## config.mk

```make
export PLATFORM = asap7
export DESIGN_NAME = mult_rr_sched
export DESIGN_NICKNAME = d
export VERILOG_FILES = /design/src/rtl/mult_rr_sched.sv
export SDC_FILE = /design/constraint.sdc
export NUM_CORES = 2
export LEC_CHECK = 0
export CAP_MARGIN = 20
export CORE_MARGIN = 3
export CORE_UTILIZATION = 48
export CORNER = WC
export DETAILED_ROUTE_END_ITERATION = 8
export DONT_BUFFER_PORTS = 1
export PLACE_DENSITY = 0.66
export SLEW_MARGIN = 20
export SYNTH_ARGS = -nofsm -noshare
export SYNTH_HDL_FRONTEND = slang
export SYNTH_SLANG_ARGS = --single-unit
export TNS_END_PERCENT = 30
```

## constraint.sdc

```tcl
# times in ps, capacitances in fF
create_clock -name clk -period 1920 [get_ports clk]
set_input_delay 192 -clock clk [delete_from_list [all_inputs] [get_ports clk]]
set_output_delay 192 -clock clk [all_outputs]
set_load 10 [all_outputs]
```

## src/rtl/mult_rr_sched.sv

```systemverilog
// Round-robin front end sharing one pipelined signed fixed-point multiplier
// among N_REQ requesters; each result returns MULT_LATENCY cycles after its accept.
module mult_rr_sched #(
  parameter int DATA_WIDTH   = 32,
  parameter int INT_WIDTH    = 16,
  parameter int N_REQ        = 4,
  parameter int MULT_LATENCY = 3
) (
  input  logic                        clk,
  input  logic                        rstn,
  input  logic [N_REQ-1:0]            req_valid,
  output logic [N_REQ-1:0]            req_ready,
  input  logic [N_REQ*DATA_WIDTH-1:0] req_a,
  input  logic [N_REQ*DATA_WIDTH-1:0] req_b,
  output logic [N_REQ-1:0]            rsp_valid,
  output logic [DATA_WIDTH-1:0]       rsp_p,
  output logic                        busy
);
  localparam int IDXW = $clog2(N_REQ);

  // Keep the operand's Q format: drop FRAC LSBs (floor) and the top INT_WIDTH bits (wrap).
  function automatic logic [DATA_WIDTH-1:0] fx_mul(input logic [DATA_WIDTH-1:0] a,
                                                   input logic [DATA_WIDTH-1:0] b);
    logic signed [2*DATA_WIDTH-1:0] prod;
    prod = $signed(a) * $signed(b);
    return prod[2*DATA_WIDTH-1-INT_WIDTH -: DATA_WIDTH];
  endfunction

  logic [N_REQ-1:0][DATA_WIDTH-1:0] a_arr, b_arr;
  logic [IDXW-1:0]                  ptr, gnt_idx;
  logic [N_REQ-1:0]                 gnt;
  logic                             found, accept;
  logic [DATA_WIDTH-1:0]            a_sel, b_sel, p_out;
  logic [MULT_LATENCY:1]            vld_pipe;
  logic [MULT_LATENCY:1][N_REQ-1:0] tag_pipe;

  assign a_arr = req_a;
  assign b_arr = req_b;

  // First valid requester at or after ptr, modulo N_REQ; nothing granted in reset.
  always_comb begin
    int j;
    j       = 0;
    gnt     = '0;
    gnt_idx = '0;
    found   = 1'b0;
    for (int off = 0; off < N_REQ; off++) begin
      j = int'(ptr) + off;
      if (j >= N_REQ) j = j - N_REQ;
      if (!found && req_valid[j]) begin
        found   = 1'b1;
        gnt_idx = IDXW'(j);
      end
    end
    if (found && rstn) gnt[gnt_idx] = 1'b1;
  end

  assign req_ready = gnt;
  assign accept    = |gnt;
  assign a_sel     = a_arr[gnt_idx];
  assign b_sel     = b_arr[gnt_idx];

  always_ff @(posedge clk) begin
    if (!rstn)       ptr <= '0;
    else if (accept) ptr <= (gnt_idx == IDXW'(N_REQ-1)) ? '0 : gnt_idx + 1'b1;
  end

  // Valid and one-hot tag travel together; the last tag stage is the response strobe.
  always_ff @(posedge clk) begin
    if (!rstn) begin
      vld_pipe <= '0;
      tag_pipe <= '0;
    end else begin
      vld_pipe[1] <= accept;
      tag_pipe[1] <= gnt;
      for (int k = 2; k <= MULT_LATENCY; k++) begin
        vld_pipe[k] <= vld_pipe[k-1];
        tag_pipe[k] <= tag_pipe[k-1];
      end
    end
  end

  generate
    if (MULT_LATENCY == 1) begin : g_lat1
      logic [DATA_WIDTH-1:0] p_q;
      always_ff @(posedge clk) begin
        if (!rstn)       p_q <= '0;
        else if (accept) p_q <= fx_mul(a_sel, b_sel);
      end
      assign p_out = p_q;
    end else begin : g_latn
      // Stage 1 holds operands, stage 2 the product; later stages are free for retiming.
      logic [DATA_WIDTH-1:0]                   op_a, op_b;
      logic [MULT_LATENCY:2][DATA_WIDTH-1:0]   res_pipe;
      always_ff @(posedge clk) begin
        if (!rstn) begin
          op_a     <= '0;
          op_b     <= '0;
          res_pipe <= '0;
        end else begin
          if (accept) begin
            op_a <= a_sel;
            op_b <= b_sel;
          end
          if (vld_pipe[1]) res_pipe[2] <= fx_mul(op_a, op_b);
          for (int k = 3; k <= MULT_LATENCY; k++)
            if (vld_pipe[k-1]) res_pipe[k] <= res_pipe[k-1];
        end
      end
      assign p_out = res_pipe[MULT_LATENCY];
    end
  endgenerate

  assign rsp_valid = tag_pipe[MULT_LATENCY];
  assign rsp_p     = p_out;
  assign busy      = rstn & ((|req_valid) | (|vld_pipe));

endmodule

```

==> impl_results.rst <==
.. list-table::
   :header-rows: 1

   * - Metric
     - Value
   * - Status
     - complete, no violations
   * - Final standard cell utilization of the core
     - between 40% and 50%
   * - M2 Routed Length
     - roughly 4300 microns
   * - Max-slew violation count
     - 0
   * - X dimension of the die
     - 39.5 microns
   * - Number of fill cells in the layout
     - between 5000 and 6000
   * - Count of buffers added by post-CTS timing repair for setup
     - 0
   * - Setup Skew
     - between 10 and 15 ps
   * - Count of endpoints failing hold in the final timing report
     - 0
   * - TritonCTS clock tree
     - done
   * - Routed vias/inst
     - roughly 7.0
   * - Height of the chip
     - approximately 40 microns
   * - Placement Rows
     - about 120
   * - Top library cells by usage in the layout, fill and taps aside
     - INVx1_ASAP7_75t_R (1544), NOR2x1_ASAP7_75t_R (861), FAx1_ASAP7_75t_R (810)
   * - Min-delay src
     - tag_pipe[7]
   * - Dominant synthesized flop cell
     - DFFHQNx1_ASAP7_75t_R
   * - Crit start category
     - flip-flop
   * - Number of different library cells in the post-synthesis netlist
     - 37
   * - Final antenna diode count
     - 0
   * - Slowest stage cell on the critical path
     - FAx1_ASAP7_75t_R
   * - Pre-antenna DRT Iters
     - 4
   * - Setup repair after global routing missed its margin
     - no
   * - Setup TNS after final layout
     - 0 ps
   * - Number of instances resized during post-cts repair
     - 0
   * - Average wire per cell in the routed design
     - roughly 2.6 microns
   * - DRC violation count after routing
     - 0
   * - Data arrival time at the worst-slack endpoint
     - 1867 ps
   * - Initial drt markers
     - 1207
   * - Number of clock buffers inserted by TritonCTS
     - 17
   * - Total global-route track usage
     - around a tenth
   * - Number of maximum-capacitance constraint violations
     - 0
   * - Number of instances in the synthesized netlist
     - roughly 5200
   * - Number of buffers on the longest clock path
     - 2
   * - Gp weighted congestion
     - around 0.64
   * - Largest cells by area after synthesis
     - FAx1_ASAP7_75t_R (31%), NOR2x1_ASAP7_75t_R (14%), INVx1_ASAP7_75t_R (13%), DFFHQNx1_ASAP7_75t_R (7.9%), BUFx2_ASAP7_75t_R (6.2%)
   * - Wire length after detailed routing
     - between 10000 and 15000 microns
   * - Floorplan die area
     - about 1600 sq um
   * - Share of async-settable or async-resettable flops after synthesis
     - 0%
   * - Crit. End Element
     - flip-flop
   * - Hold-fix buffer count after cts
     - 0
   * - Part of the Yosys area used for sequential elements
     - 7.87%
   * - Commonest non-fill, non-tap cell in the layout
     - INVx1_ASAP7_75t_R
   * - Number of nets at the end of the flow
     - between 5000 and 6000
   * - Crit Path Class
     - reg -> reg
   * - Setup Viol. Count Final
     - 0
   * - Warning count from the yosys run
     - 1
   * - Number of sinks driven by the clock tree
     - between 100 and 150
   * - Wire length of the first global-routing pass
     - between 20000 and 25000 microns
   * - Largest fanout of any net on the critical path
     - 22
   * - Non-filler cells, final
     - about 5200
   * - Latest clock arrival within the worst-skew pair
     - about 130 ps
   * - Wire length on M4
     - roughly 2700 microns
   * - Final ANT Viol Nets
     - 0
   * - Global route total overflow
     - 0
   * - Cell type with the highest occurrence count on the critical path
     - FAx1_ASAP7_75t_R
   * - Area inside the core boundary
     - approximately 1100 sq um
   * - Largest stage delay on the critical path
     - roughly 190 ps
   * - Growth of design area from synthesis to finish
     - -1.37%
   * - Clock root buffer
     - BUFx8_ASAP7_75t_R
   * - Syn nets
     - 6309
   * - CP startpoint
     - g_latn.op_b[2]
   * - Total length of routed M3 wires
     - around 6100 microns
   * - Initial core utilization
     - between 40% and 50%
   * - Number of levels the H-tree was split into
     - 4
   * - Dpl cells
     - just over 5000
   * - Number of buffers inserted by port buffering
     - 0
   * - Share of the synthesized area in the top cell type
     - a little under a third
   * - Minimum clock period
     - about 1800 ps
   * - Fraction of final layout cells sized beyond drive strength 1
     - a little under a quarter
   * - Total standard cell area after synthesis
     - 538 sq um
   * - Transition at the pin with the smallest max-transition slack
     - around 250 ps
   * - Top routing layer in use
     - M6
   * - Maximum number of pins on one net before global-route repair
     - 111
   * - Hold/Removal Path Class
     - reg -> reg
   * - Vias in the first global route
     - 34600
   * - Startpoint of the lowest-slack register-to-register path
     - g_latn.op_b[2]
   * - Required time at the worst-slack endpoint
     - 2034 ps
   * - Highest attainable clock frequency
     - 570 MHz
   * - Relative slew slack
     - between 20% and 30%
   * - Cell accounting for the most synthesized area
     - FAx1_ASAP7_75t_R
   * - Fin crit share
     - 91.3%
   * - Number of flip-flops and latches in the synthesized netlist
     - roughly 150
   * - Worst Hold Margin
     - 65.3 ps
   * - Vias
     - between 30000 and 40000
   * - Dpl hpwl
     - between 10000 and 15000 microns
   * - Mean Syn Cell Area
     - approximately 0.1 sq um
   * - Top-Level Pins
     - approximately 300
   * - Reg clk slew, reported paths
     - 21 ps
==> worst max-delay path: cells and delay by family (launching register included) <==
kind | cells | cell delay, ps
compound gates | 4 | 198
simple gates | 6 | 258
xor+xnor | 2 | 121
fa+ha+maj | 8 | 686
flops | 1 | 152
buf+inv | 8 | 317
==> through the flow <==
step / setup WS [ps] / cell area (sq um)
floorplan: 236 / 538
global placement: 195 / 522
detailed placement: 183 / 522
CTS: 179 / 530
global route: 96.4 / 530
finish: 167 / 530
==> final timing paths <==
kind                         end  slack, ps  cells past startpoint
max          g_latn.res_pipe[29]        167                     28
min                 rsp_valid[3]         65                      1
max reg2reg  g_latn.res_pipe[29]        167                     28
min reg2reg         rsp_valid[3]         65                      1
==> cell families after synthesis <==
logic type | share of synthesized area (%)
and+or+nand+nor | 26.5
buffers and inverters | 18.8
DFF | 7.87
xor gates and xnor gates | 6.84
adders and majority gates | 32.3
AOI/OAI and AO/OA | 7.61
==> Yosys cell counts (3+ instances only) <==
cell type	instances
AND2x2_ASAP7_75t_R	325
INVx1_ASAP7_75t_R	1545
OA211x2_ASAP7_75t_R	136
AO32x1_ASAP7_75t_R	66
OA22x2_ASAP7_75t_R	3
AOI21x1_ASAP7_75t_R	18
AO22x1_ASAP7_75t_R	6
XNOR2x2_ASAP7_75t_R	129
OR2x2_ASAP7_75t_R	109
OAI21x1_ASAP7_75t_R	12
BUFx2_ASAP7_75t_R	457
AOI22x1_ASAP7_75t_R	3
DFFHQNx1_ASAP7_75t_R	145
NAND2x1_ASAP7_75t_R	97
OR5x1_ASAP7_75t_R	4
OR4x1_ASAP7_75t_R	15
OA21x2_ASAP7_75t_R	48
AO221x1_ASAP7_75t_R	5
AND3x1_ASAP7_75t_R	30
AND4x1_ASAP7_75t_R	5
FAx1_ASAP7_75t_R	810
MAJx2_ASAP7_75t_R	65
NOR2x1_ASAP7_75t_R	861
XOR2x2_ASAP7_75t_R	98
AO21x1_ASAP7_75t_R	52
OAI22x1_ASAP7_75t_R	4
OR3x1_ASAP7_75t_R	174
==> layout make-up <==
class                   count  area [sq um]  share of cell area, %
multi-input cells        3087           394                   74.3
inverters                1545          67.6                   12.7
flip-flops and latches    145          43.1                   8.13
well taps                 308          8.98                   1.69
repair buffers             97          8.25                   1.56
clock buffers              25          7.29                   1.37
clock inverters             7         0.860                  0.162
==> registers in the layout, indices dropped and copies added, names as in the netlist <==
signal	flops
tag_pipe	8
ptr	2
g_latn.res_pipe	32
g_latn.op_b	32
vld_pipe	3
rsp_valid	4
rsp_p	32
g_latn.op_a	32
==> routing by layer <==
metal  GRT usage, %  up-vias
M7                0        -
M2             22.9    20800
M5             1.76       25
M6           0.0620        0
M3             19.5     2944
M1                -    12400
M4             7.09      232
Power is left out: the tool's default activity adds up to more than one toggle a clock period on the data nets, which glitch-free logic cannot reach.
